### config.mk
export PLATFORM = asap7
export DESIGN_NAME = systolic_pq
export DESIGN_NICKNAME = d
export VERILOG_FILES = /design/src/rtl/systolic_pq_pkg.sv /design/src/rtl/systolic_pq_cell.sv /design/src/rtl/systolic_pq_sort3.sv /design/src/rtl/systolic_pq.sv
export SDC_FILE = /design/constraint.sdc
export NUM_CORES = 1
export LEC_CHECK = 0
export BUFFER_PORTS_ARGS = -buffer_cell BUFx4_ASAP7_75t_R
export CAP_MARGIN = 25
export CORE_MARGIN = 1
export CORE_UTILIZATION = 30
export CORNER = WC
export DETAILED_ROUTE_END_ITERATION = 10
export GPL_TIMING_DRIVEN = 0
export PLACE_DENSITY = 0.5
export RECOVER_POWER = 25
export SKIP_CTS_REPAIR_TIMING = 1
export SLEW_MARGIN = 40
export SYNTH_ARGS = -nofsm -noshare
export SYNTH_HDL_FRONTEND = slang
export SYNTH_HIERARCHICAL = 1
export SYNTH_MINIMUM_KEEP_SIZE = 0
export SYNTH_SLANG_ARGS = --single-unit
### constraint.sdc
# times in ps, capacitances in fF
create_clock -name clk -period 2370 [get_ports clk]
set_input_delay 355.5 -clock clk [delete_from_list [all_inputs] [get_ports clk]]
set_output_delay 355.5 -clock clk [all_outputs]
set_load 2 [all_outputs]
### src/rtl/systolic_pq_pkg.sv
// Shared types and constants for the systolic priority queue.
//   entry_w()  : entry width from key and value widths (key in MSBs, value in LSBs)
//   EntryW     : entry width used by the token struct and the datapath
//   SENTINEL   : empty-slot marker, all ones; sorts after every legal entry
//   tok_op_e   : token operation (OpNop / OpIns / OpExt)
//   tok_t      : token travelling down the cell chain
package systolic_pq_pkg;

  localparam int unsigned PqKw = 8;
  localparam int unsigned PqVw = 4;

  function automatic int unsigned entry_w(input int unsigned kw, input int unsigned vw);
    return kw + vw;
  endfunction

  localparam int unsigned EntryW = entry_w(PqKw, PqVw);

  localparam logic [EntryW-1:0] SENTINEL = '1;

  typedef enum logic [1:0] {
    OpNop = 2'd0,
    OpIns = 2'd1,
    OpExt = 2'd2
  } tok_op_e;

  typedef struct packed {
    tok_op_e           op;
    logic [EntryW-1:0] data;
  } tok_t;

  localparam tok_t TokNop = '{op: OpNop, data: SENTINEL};

endpackage

### src/rtl/systolic_pq_cell.sv
// One cell of the systolic priority queue: a sorted lo/hi pair plus the
// outgoing token register.
//   clk_i, rst_i : clock, synchronous active-high reset
//   tok_i        : token arriving this cycle (from the previous cell or the handshake)
//   nxt_lo_i     : lo of the next cell (SENTINEL for the last cell)
//   lo_o, hi_o   : stored pair, lo_o <= hi_o
//   tok_o        : token forwarded to the next cell (always NOP when IsLast)
module systolic_pq_cell
  import systolic_pq_pkg::*;
#(
  parameter bit IsLast = 1'b0
) (
  input  logic              clk_i,
  input  logic              rst_i,
  input  tok_t              tok_i,
  input  logic [EntryW-1:0] nxt_lo_i,
  output logic [EntryW-1:0] lo_o,
  output logic [EntryW-1:0] hi_o,
  output tok_t              tok_o
);

  logic [EntryW-1:0] lo_q, lo_d, hi_q, hi_d;
  tok_t              tok_q, tok_d;
  logic [EntryW-1:0] s_min, s_med, s_max;

  systolic_pq_sort3 #(
    .W (EntryW)
  ) u_sort3 (
    .a_i   (lo_q),
    .b_i   (hi_q),
    .c_i   (tok_i.data),
    .min_o (s_min),
    .med_o (s_med),
    .max_o (s_max)
  );

  always_comb begin
    lo_d  = lo_q;
    hi_d  = hi_q;
    tok_d = TokNop;
    unique case (tok_i.op)
      OpIns: begin
        lo_d = s_min;
        hi_d = s_med;
        // A SENTINEL overflow carries no information; stop the token here.
        if (!IsLast && s_max != SENTINEL) tok_d = '{op: OpIns, data: s_max};
      end
      OpExt: begin
        lo_d = hi_q;
        hi_d = nxt_lo_i;
        if (!IsLast) tok_d = '{op: OpExt, data: SENTINEL};
      end
      default: ;
    endcase
  end

  always_ff @(posedge clk_i) begin
    if (rst_i) begin
      lo_q  <= SENTINEL;
      hi_q  <= SENTINEL;
      tok_q <= TokNop;
    end else begin
      lo_q  <= lo_d;
      hi_q  <= hi_d;
      tok_q <= tok_d;
    end
  end

  assign lo_o  = lo_q;
  assign hi_o  = hi_q;
  assign tok_o = tok_q;

endmodule

### src/rtl/systolic_pq_sort3.sv
// Three-way unsigned sorter.
//   a_i, b_i, c_i : entries to sort
//   min_o, med_o, max_o : the same entries in ascending order
module systolic_pq_sort3 #(
  parameter int unsigned W = 12
) (
  input  logic [W-1:0] a_i,
  input  logic [W-1:0] b_i,
  input  logic [W-1:0] c_i,
  output logic [W-1:0] min_o,
  output logic [W-1:0] med_o,
  output logic [W-1:0] max_o
);

  logic [W-1:0] ab_lo, ab_hi;

  always_comb begin
    ab_lo = (a_i < b_i) ? a_i : b_i;
    ab_hi = (a_i < b_i) ? b_i : a_i;
    if (c_i < ab_lo) begin
      min_o = c_i;
      med_o = ab_lo;
      max_o = ab_hi;
    end else if (c_i < ab_hi) begin
      min_o = ab_lo;
      med_o = c_i;
      max_o = ab_hi;
    end else begin
      min_o = ab_lo;
      med_o = ab_hi;
      max_o = c_i;
    end
  end

endmodule

### src/rtl/systolic_pq.sv
// Systolic priority queue, capacity 2*DEPTH entries of {key, value}.
// Cell 0 always holds the minimum in lo; inserts and extracts ride down the
// chain one cell per cycle, and a one-cycle cool-down after every accept keeps
// consecutive tokens two cells apart so no cell sees a neighbour mid-update.
//   clk, rst            : clock, synchronous active-high reset
//   ins_valid/ins_data  : insert request / entry; accepted on ins_valid & ins_ready
//   ext_valid           : extract-min request; accepted on ext_valid & ext_ready
//   out_valid/out_data  : one-cycle pulse with the extracted minimum
//   count, empty, full  : occupancy
//   err                 : only with SYSTOLIC_PQ_CHECK_EN; sticky ordering / illegal-insert flag
module systolic_pq
  import systolic_pq_pkg::*;
#(
  parameter int unsigned KW    = PqKw,
  parameter int unsigned VW    = PqVw,
  parameter int unsigned DEPTH = 4
) (
  input  logic                              clk,
  input  logic                              rst,
  input  logic                              ins_valid,
  input  logic [KW+VW-1:0]                  ins_data,
  output logic                              ins_ready,
  input  logic                              ext_valid,
  output logic                              ext_ready,
  output logic                              out_valid,
  output logic [KW+VW-1:0]                  out_data,
  output logic [$clog2(2*DEPTH+1)-1:0]      count,
  output logic                              empty,
  output logic                              full
`ifdef SYSTOLIC_PQ_CHECK_EN
  ,
  output logic                              err
`endif
);

  localparam int unsigned CW = $clog2(2*DEPTH+1);
  localparam logic [CW-1:0] Cap = CW'(2*DEPTH);

  logic [EntryW-1:0] lo     [DEPTH];
  logic [EntryW-1:0] nxt_lo [DEPTH];
  tok_t              tok_chain [DEPTH+1];

  logic              ins_acc, ext_acc;
  logic              cool_q, cool_d;
  logic [CW-1:0]     count_q, count_d;
  logic              out_valid_q, out_valid_d;
  logic [EntryW-1:0] out_data_q, out_data_d;

  // Handshake: extract has priority and both are blocked while cooling down.
  always_comb begin
    ext_ready = !rst && (count_q != '0) && !cool_q;
    ins_ready = !rst && (count_q != Cap) && !cool_q && !(ext_valid && ext_ready);
    ext_acc   = ext_valid && ext_ready;
    ins_acc   = ins_valid && ins_ready;
  end

  always_comb begin
    tok_chain[0] = TokNop;
    if (ext_acc)      tok_chain[0] = '{op: OpExt, data: SENTINEL};
    else if (ins_acc) tok_chain[0] = '{op: OpIns, data: ins_data};
  end

`ifdef SYSTOLIC_PQ_CHECK_EN
  logic [EntryW-1:0] hi [DEPTH];
`endif

  for (genvar i = 0; i < DEPTH; i++) begin : g_cell
    if (i == DEPTH - 1) begin : g_tail
      assign nxt_lo[i] = SENTINEL;
    end else begin : g_mid
      assign nxt_lo[i] = lo[i+1];
    end

    systolic_pq_cell #(
      .IsLast (i == DEPTH - 1)
    ) u_cell (
      .clk_i    (clk),
      .rst_i    (rst),
      .tok_i    (tok_chain[i]),
      .nxt_lo_i (nxt_lo[i]),
      .lo_o     (lo[i]),
`ifdef SYSTOLIC_PQ_CHECK_EN
      .hi_o     (hi[i]),
`else
      .hi_o     (),
`endif
      .tok_o    (tok_chain[i+1])
    );
  end

  always_comb begin
    cool_d      = ins_acc || ext_acc;
    count_d     = count_q;
    if (ins_acc) count_d = count_q + 1'b1;
    if (ext_acc) count_d = count_q - 1'b1;
    out_valid_d = ext_acc;
    out_data_d  = ext_acc ? lo[0] : out_data_q;
  end

  always_ff @(posedge clk) begin
    if (rst) begin
      cool_q      <= 1'b0;
      count_q     <= '0;
      out_valid_q <= 1'b0;
      out_data_q  <= '0;
    end else begin
      cool_q      <= cool_d;
      count_q     <= count_d;
      out_valid_q <= out_valid_d;
      out_data_q  <= out_data_d;
    end
  end

  assign out_valid = out_valid_q;
  assign out_data  = out_data_q;
  assign count     = count_q;
  assign empty     = (count_q == '0);
  assign full      = (count_q == Cap);

`ifdef SYSTOLIC_PQ_CHECK_EN
  logic err_q, err_d, viol;

  // Ordering is only guaranteed for a cell once no token is touching it or
  // its right neighbour; tok_chain[DEPTH] is always NOP.
  always_comb begin
    viol = 1'b0;
    for (int i = 0; i < DEPTH; i++) begin
      if (tok_chain[i].op == OpNop && tok_chain[i+1].op == OpNop) begin
        if (lo[i] > hi[i] || hi[i] > nxt_lo[i]) viol = 1'b1;
      end
    end
    err_d = err_q || viol || (ins_acc && ins_data == SENTINEL);
  end

  always_ff @(posedge clk) begin
    if (rst) err_q <= 1'b0;
    else     err_q <= err_d;
  end

  assign err = err_q;
`endif

endmodule

==> results of run 1 <==
-- registers in the layout (all words and copies together), names as in the netlist --
| register | flops |
|---|---|
| g_cell.u_cell/lo_o | 48 |
| out_valid | 1 |
| cool_q | 1 |
| count | 4 |
| out_data | 12 |
| g_cell.u_cell/tok_o | 42 |
| g_cell.u_cell/hi_o | 48 |
-- worst paths after layout --
path,from,slack [ps],end,cells after the start
setup / recovery,rst,1190,g_cell[0].u_cell/tok_o[12],20
hold / removal,g_cell[3].u_cell/hi_o[0],107,g_cell[3].u_cell/hi_o[0],2
setup reg to reg,g_cell[2].u_cell/hi_o[10],1379,g_cell[2].u_cell/tok_o[12],18
hold reg to reg,g_cell[3].u_cell/hi_o[0],107,g_cell[3].u_cell/hi_o[0],2
-- stage by stage --
| step | cell area, sq um | instances | setup WS (ps) |
|---|---|---|---|
| detailed placement | 264.1 | 2369 | 1123 |
| finish | 270.8 | 2399 | 1190 |
| global route | 270.8 | 2399 | 1166 |
| floorplan | 252.8 | 2066 | 1275 |
| CTS | 271.2 | 2399 | 1235 |
| global placement | 264.1 | 2369 | 1135 |
-- routing by layer --
metal,track usage [%],vias to the layer above,wire length [um]
M1,-,7417,-
M2,20.36,11000,2942
M3,18.32,974,3599
M4,1.651,122,462
M5,1.560,6,118
M6,0,2,3
M7,0.05770,-,5
-- layout make-up --
class | count | share of cell area, %
inverters | 271 | 4.389
clock inverters | 7 | 0.2316
tie cells | 12 | 0.1939
clock buffers | 23 | 2.386
well taps | 268 | 2.886
multi-input cells | 1435 | 64.46
repair buffers | 35 | 1.309
flip-flops and latches | 156 | 16.80
plain buffers | 192 | 7.340
-- placed cells by master (no fill, tap or decap), types with 26 or more instances in the layout --
cell type	count
INVx1	269
OR3x1	233
AO21x1	193
DFFHQNx1	156
NAND2x1	140
AO31x2	140
AND4x1	97
BUFx2	95
AND3x1	89
OA21x2	68
BUFx6f	47
NAND3x1	45
AO21x2	42
OR2x2	41
BUFx3	39
OA211x2	38
XNOR2x2	35
BUFx4	34
AO211x2	32
MAJx2	32
XNOR2x1	26
-- worst max-delay path: stages --
cell	delay (ps)
BUFx2	50
INVx1	58
AND3x1	43
NAND3x1	69
BUFx2	73
OR2x2	52
INVx1	58
OR2x2	54
AO32x1	48
NAND2x1	23
AO211x2	41
OA21x2	32
OA21x2	32
BUFx3	34
BUFx3	41
AND3x1	41
AO21x2	28
AND4x1	45
AND5x1	63
AOI211x1	24
==> metrics.txt, run 1 <==
Core Util, Final=32.38%; DR vias/cell=8.138; post-route ant nets=0; Antenna diodes=0; initial detailed-routing violation count=436; vias in the first global route=17480; WL/cell=2.973 um; area of the multi-input gates=174.5 sq um; register area=45.49 sq um; clk_skew=9.900 ps; CP max FO=10; CTS tree=done; worst skew pair latency=118 ps; maxcap violations=0; Reg clk slew, reported paths=about 19 ps; status=completed; TritonCTS Buffers=17; CP endpoint kind=register; vias=19520; input/output buffers=35; RSZ-0062 raised after global routing=no; Synth Warn #=40; WS Path Type=in -> reg; DP Wirelength=5619 um; die width=approximately 31 um; Tmin final=around 1200 ps; clk sink count=156; total gr overflow=0; smallest hold slack=between 100 and 150 ps; WP data arrival=1273 ps; crit start category=primary input; global-route wire length before repair=around 10000 um; pin count of the biggest net entering global routing=17; Cells after Synth=2057; Die ar.=961.2 sq um; clock root cell=BUFx8; setup TNS=0 ps; starting density of the core=between 30% and 40%; clk buf depth=2; post-synthesis cell area=between 200 and 300 sq um; Max transition margin=55.77%; Final Hold Fails=0; row count=107; final setup fails=0; crit share post-route=49.79%; Slew Limit Fails=0; Die Ht=between 30 and 40 um; GP Congestion=0.6128; Layout fillers=between 3000 and 4000; Critical Path RT=2463 ps; Tot GR Track Use=8.693%; synthesized area per cell=roughly 0.12 sq um; Total Wirelength=approximately 7100 um; H-tree levels=4; Remaining DRCs=0; Fmax=0.8474 GHz; Slew @ Worst Pin=141.5 ps; Hold Crit Class=reg -> reg; I/O Pins=37; share of cells above drive strength 1=approximately 36%; Final Net Count=about 2100; Area growth syn-to-layout=7.285%; core area=around 840 sq um; total iterations of the first detailed-routing run=4
Power of run 1 is not shown: default switching activity piles up to over one toggle a cycle in this logic, so the estimate is an artifact.
==> inputs of run 2 (changes only) <==
clock period = 1090 ps   (was 2370 ps; I/O delays follow)
==> run 2 against run 1 <==
Net effect: clock skew fell by 0.85 ps; critical path type is now reg -> reg; global-route usage did not move; routed wire length barely moved; highest routed layer unchanged; utilization fell by 0.079 points; clock-buffer cell count did not move; via count rose by 0.18%; critical path depth fell by 2.
==> metrics.txt, run 2 (synthesis gave the netlist of run 1 again) <==
global-route wire length before repair=10340 um (unchanged); vias=19560 (+0.18%); starting density of the core=30.18% (unchanged); CP endpoint kind=register; Tmin final=between 900 and 1000 ps; worst skew pair latency=117 ps (about the same); reg2reg start=g_cell[2].u_cell/lo_o[11]; Final Net Count=2137 (unchanged); Slew Limit Fails=0 (unchanged); vias in the first global route=17480 (unchanged); Hold Crit Class=in -> reg; total gr overflow=0 (unchanged); Fmax=1.009 GHz; WL/cell=2.974 um (about the same); DR vias/cell=8.153 (+0.18%); Die Ht=31.00 um (unchanged); initial detailed-routing violation count=415 (-4.8%); R2R Setup Slk=99 ps (-1280 ps); WS Path Type=reg -> reg; clk_skew=9.051 ps (-0.8487 ps); Final Hold Fails=0 (unchanged); Antenna diodes=0 (unchanged); Total Wirelength=7134 um (about the same); crit start category=register; Reg clk slew, reported paths=20 ps (about the same); Remaining DRCs=0 (unchanged); total iterations of the first detailed-routing run=4 (unchanged); WP data arrival=1089 ps (-184 ps); clk sink count=156 (unchanged); row count=107 (unchanged); status=completed; input/output buffers=35 (unchanged); Area after DPL=264.1 sq um (unchanged); Slew @ Worst Pin=135.1 ps (-6.426 ps); clock root cell=BUFx8; GP Congestion=0.6128 (unchanged); final setup fails=0 (unchanged); DP Wirelength=5619 um (unchanged); RSZ-0062 raised after global routing=no; crit share post-route=90.92%; RR Endpoint=g_cell[2].u_cell/tok_o[12]; Area growth syn-to-layout=7.025%; die width=31.00 um (unchanged); core area=836.2 sq um (unchanged); Max transition margin=57.78% (+2.0 points); Tot GR Track Use=8.693% (unchanged); CP Launch Point=g_cell[2].u_cell/lo_o[11]; CP endpoint=g_cell[2].u_cell/tok_o[12]; most common cell after layout, fill and taps aside=INVx1; clk buf depth=2 (unchanged); share of cells above drive strength 1=35.85% (+0.047 points); Critical Path RT=1188 ps (-1275 ps); cell area after layout=270.1 sq um (-0.24%); H-tree levels=4 (unchanged); commonest cells after routing, fill and taps aside=268 x INVx1, 233 x OR3x1, 193 x AO21x1; CP max FO=10 (unchanged); pin count of the biggest net entering global routing=17 (unchanged); post-route ant nets=0 (unchanged); CTS tree=done; R2R cell count=18 (unchanged); maxcap violations=0 (unchanged); Die ar.=961.2 sq um (unchanged); TritonCTS Buffers=17 (unchanged); I/O Pins=37 (unchanged); setup TNS=0 ps (unchanged); Layout fillers=3937 (+0.15%)
run 2: through the flow:
stage	setup WS, ps	std cells	util [%]	hold WS, ps
after CTS	100.3	2399	32.44	84.65
final	98.96	2399	32.30	88.50
after global placement	46.83	2369	31.59	106.1
after floorplan	186.7	2066	-	103.3
after detailed placement	35.35	2369	31.59	105.5
after global routing	71.68	2399	32.30	84.68
run 2: worst min-delay path by stage:
| stage | start | endpoint | slack (ps) | cells past startpoint |
|---|---|---|---|---|
| finish | rst | count[3] | 89 | 2 |
| global route | rst | count[3] | 85 | 2 |
| global placement | g_cell[2].u_cell/lo_o[11] | g_cell[2].u_cell/lo_o[11] | 106 | 2 |
| floorplan | g_cell[0].u_cell/lo_o[7] | g_cell[0].u_cell/lo_o[7] | 103 | 2 |
| detailed placement | g_cell[0].u_cell/lo_o[11] | g_cell[0].u_cell/lo_o[11] | 106 | 2 |
| CTS | rst | count[3] | 85 | 2 |
run 2: critical path: stages (launching register included):
cell	delay [ps]
DFFHQNx1	82
INVx1	59
XNOR2x1	49
OA211x2	65
OA211x2	59
BUFx6f	34
OAI21x1	24
AND4x1	64
AO21x1	53
XNOR2x2	67
OR4x1	63
OR4x1	60
BUFx6f	37
NAND2x1	22
BUFx3	43
AO21x2	43
AND4x1	46
AND5x1	64
AOI211x1	34
run 2: per-layer routing:
metal / up-vias / GRT usage, % / wire [um]
M1: 7418 / - / -
M2: 11030 / 20.36 / 2948
M3: 979 / 18.32 / 3598
M4: 131 / 1.651 / 459
M5: 4 / 1.560 / 122
M6: 2 / 0 / 1
M7: - / 0.05770 / 5
run 2: final cells by class:
cell class                      count  area [sq um]  share of cell area, %
Timing Repair Buffer               35         3.572                  1.323
Sequential cell                   156         45.49                  16.84
Multi-Input combinational cell   1435         174.5                  64.62
Inverter                          271         11.90                  4.405
Clock inverter                      7        0.6269                 0.2321
Clock buffer                       23         6.459                  2.391
Tie cell                           12        0.5249                 0.1943
Buffer                            192         19.17                  7.099
Tap cell                          268         7.815                  2.893
Power of run 2 is left out for the same reason.
==> inputs of run 3 (changes only) <==
CELL_PAD_IN_SITES_DETAIL_PLACEMENT = 2   (was unset)
CELL_PAD_IN_SITES_GLOBAL_PLACEMENT = 2   (was unset)
PLACE_DENSITY = 0.67   (was 0.5)
==> run 3 against run 2 <==
Net effect: clock skew increased by 2.1 ps; flip-flop and latch count is the same; design area up 0.54%; maximum frequency down 1.4%; critical endpoint unchanged; largest cell class unchanged.
==> metrics.txt, run 3 (synthesis gave the netlist of run 1 again) <==
status=completed; WP data arrival=1102 ps (+13 ps); crit share post-route=92.17% (+1.3 points); WS Path Type=reg -> reg; pin count of the biggest net entering global routing=17 (unchanged); Fmax=0.9953 GHz (-1.4%); Antenna diodes=0 (unchanged); Die Ht=31.00 um (unchanged); share of cells above drive strength 1=35.91% (+0.060 points); routed wl M4=317 um (-31%); CP endpoint kind=register; maxcap violations=0 (unchanged); max layer used=M5; Die ar.=961.2 sq um (unchanged); Reg clk slew, reported paths=21 ps (about the same); clk sink count=156 (unchanged); CP max FO=10 (unchanged); global-route wire length before repair=11280 um (+9.1%); Critical Path RT=1188 ps (about the same); worst skew pair latency=119 ps (+2 ps); Max transition margin=56.09% (-1.7 points); Tot GR Track Use=9.499% (+0.81 points); DP Wirelength=6202 um (+10%); Final Hold Fails=0 (unchanged); hold_sp=rst; die width=31.00 um (unchanged); Slew Limit Fails=0 (unchanged); core area=836.2 sq um (unchanged); final setup fails=0 (unchanged); Remaining DRCs=0 (unchanged); clock root cell=BUFx8; crit start category=register; I/O Pins=37 (unchanged); GP Congestion=0.5968 (-2.6%); initial detailed-routing violation count=421 (+1.4%); clk buf depth=2 (unchanged); starting density of the core=30.18% (unchanged); M3 Wirelength=3934 um (+9.3%); Total Wirelength=7727 um (+8.3%); setup TNS=0 ps (unchanged); Min-Delay Path Depth=2 (unchanged); DR vias/cell=8.232 (+0.96%); R2R cell count=18 (unchanged); Hold Crit Class=in -> reg; row count=107 (unchanged); reg2reg start=g_cell[2].u_cell/hi_o[6]; WL/cell=3.218 um (+8.2%); commonest cells after routing, fill and taps aside=268 x INVx1, 233 x OR3x1, 193 x AO21x1; clk_skew=11.15 ps (+2.095 ps); vias in the first global route=18430 (+5.4%); Final Net Count=2137 (unchanged); vias=19770 (+1.0%); Hold Path End=count[3]; total gr overflow=0 (unchanged); R2R Setup Slk=85 ps (-14 ps); post-route ant nets=0 (unchanged); Tmin final=1005 ps (+13.66 ps); CTS tree=done; TritonCTS Buffers=17 (unchanged); input/output buffers=35 (unchanged); RSZ-0062 raised after global routing=no; RR Endpoint=g_cell[2].u_cell/tok_o[12]; H-tree levels=4 (unchanged); Slew @ Worst Pin=140.5 ps (+5.406 ps); total iterations of the first detailed-routing run=6 (+2); most common cell after layout, fill and taps aside=INVx1; wl on M2=3353 um (+14%); Area growth syn-to-layout=7.603%
run 3: worst max path at each step:
stage,startpoint,endpoint,cells past startpoint
after CTS,g_cell[2].u_cell/hi_o[6],g_cell[2].u_cell/tok_o[12],18
final,g_cell[2].u_cell/hi_o[6],g_cell[2].u_cell/tok_o[12],18
after floorplan,ext_valid,g_cell[0].u_cell/tok_o[12],19
after detailed placement,rst,g_cell[0].u_cell/tok_o[12],20
after global routing,g_cell[2].u_cell/hi_o[6],g_cell[2].u_cell/tok_o[12],18
after global placement,rst,g_cell[0].u_cell/tok_o[12],20
run 3: area by class of cell:
class | instances | area, sq um
Buffer | 192 | 19.55
Timing Repair Buffer | 35 | 3.572
Multi-Input combinational cell | 1435 | 174.5
Clock buffer | 21 | 6.182
Tap cell | 268 | 7.815
Inverter | 271 | 11.90
Fill cell | 4661 | 564.6
Clock inverter | 11 | 1.983
Tie cell | 12 | 0.5249
Sequential cell | 156 | 45.49
run 3: per-stage QoR:
step	instance area (sq um)	utilization, %	instances	setup slack [ps]	hold WS, ps
final	271.6	32.47	2401	85.30	83.27
after global routing	271.6	32.47	2401	62.76	79.88
after global placement	264.1	31.59	2369	39.41	106.0
after detailed placement	264.1	31.59	2369	34.79	106.3
after floorplan	252.8	-	2066	186.7	103.3
after CTS	272.3	32.57	2401	91.97	78.09
run 3: worst max-delay path, stage by stage, from the launching register on:
cell	delay [ps]
DFFHQNx1	88
INVx1	75
INVx1	49
OA211x2	70
AO21x1	46
AO211x2	44
AO21x1	35
BUFx6f	33
AO21x1	49
AO222x2	70
OA211x2	58
OR4x1	65
BUFx6f	37
NAND2x1	23
BUFx3	44
AO21x2	42
AND4x1	46
AND5x1	64
AOI211x1	38
run 3: layer usage:
layer	up-vias	GRT usage [%]
M5	0	1.539
M7	-	0
M1	7416	-
M4	98	1.126
M6	0	0
M2	11580	22.76
M3	669	20.27
Power of run 3 is left out for the same reason.
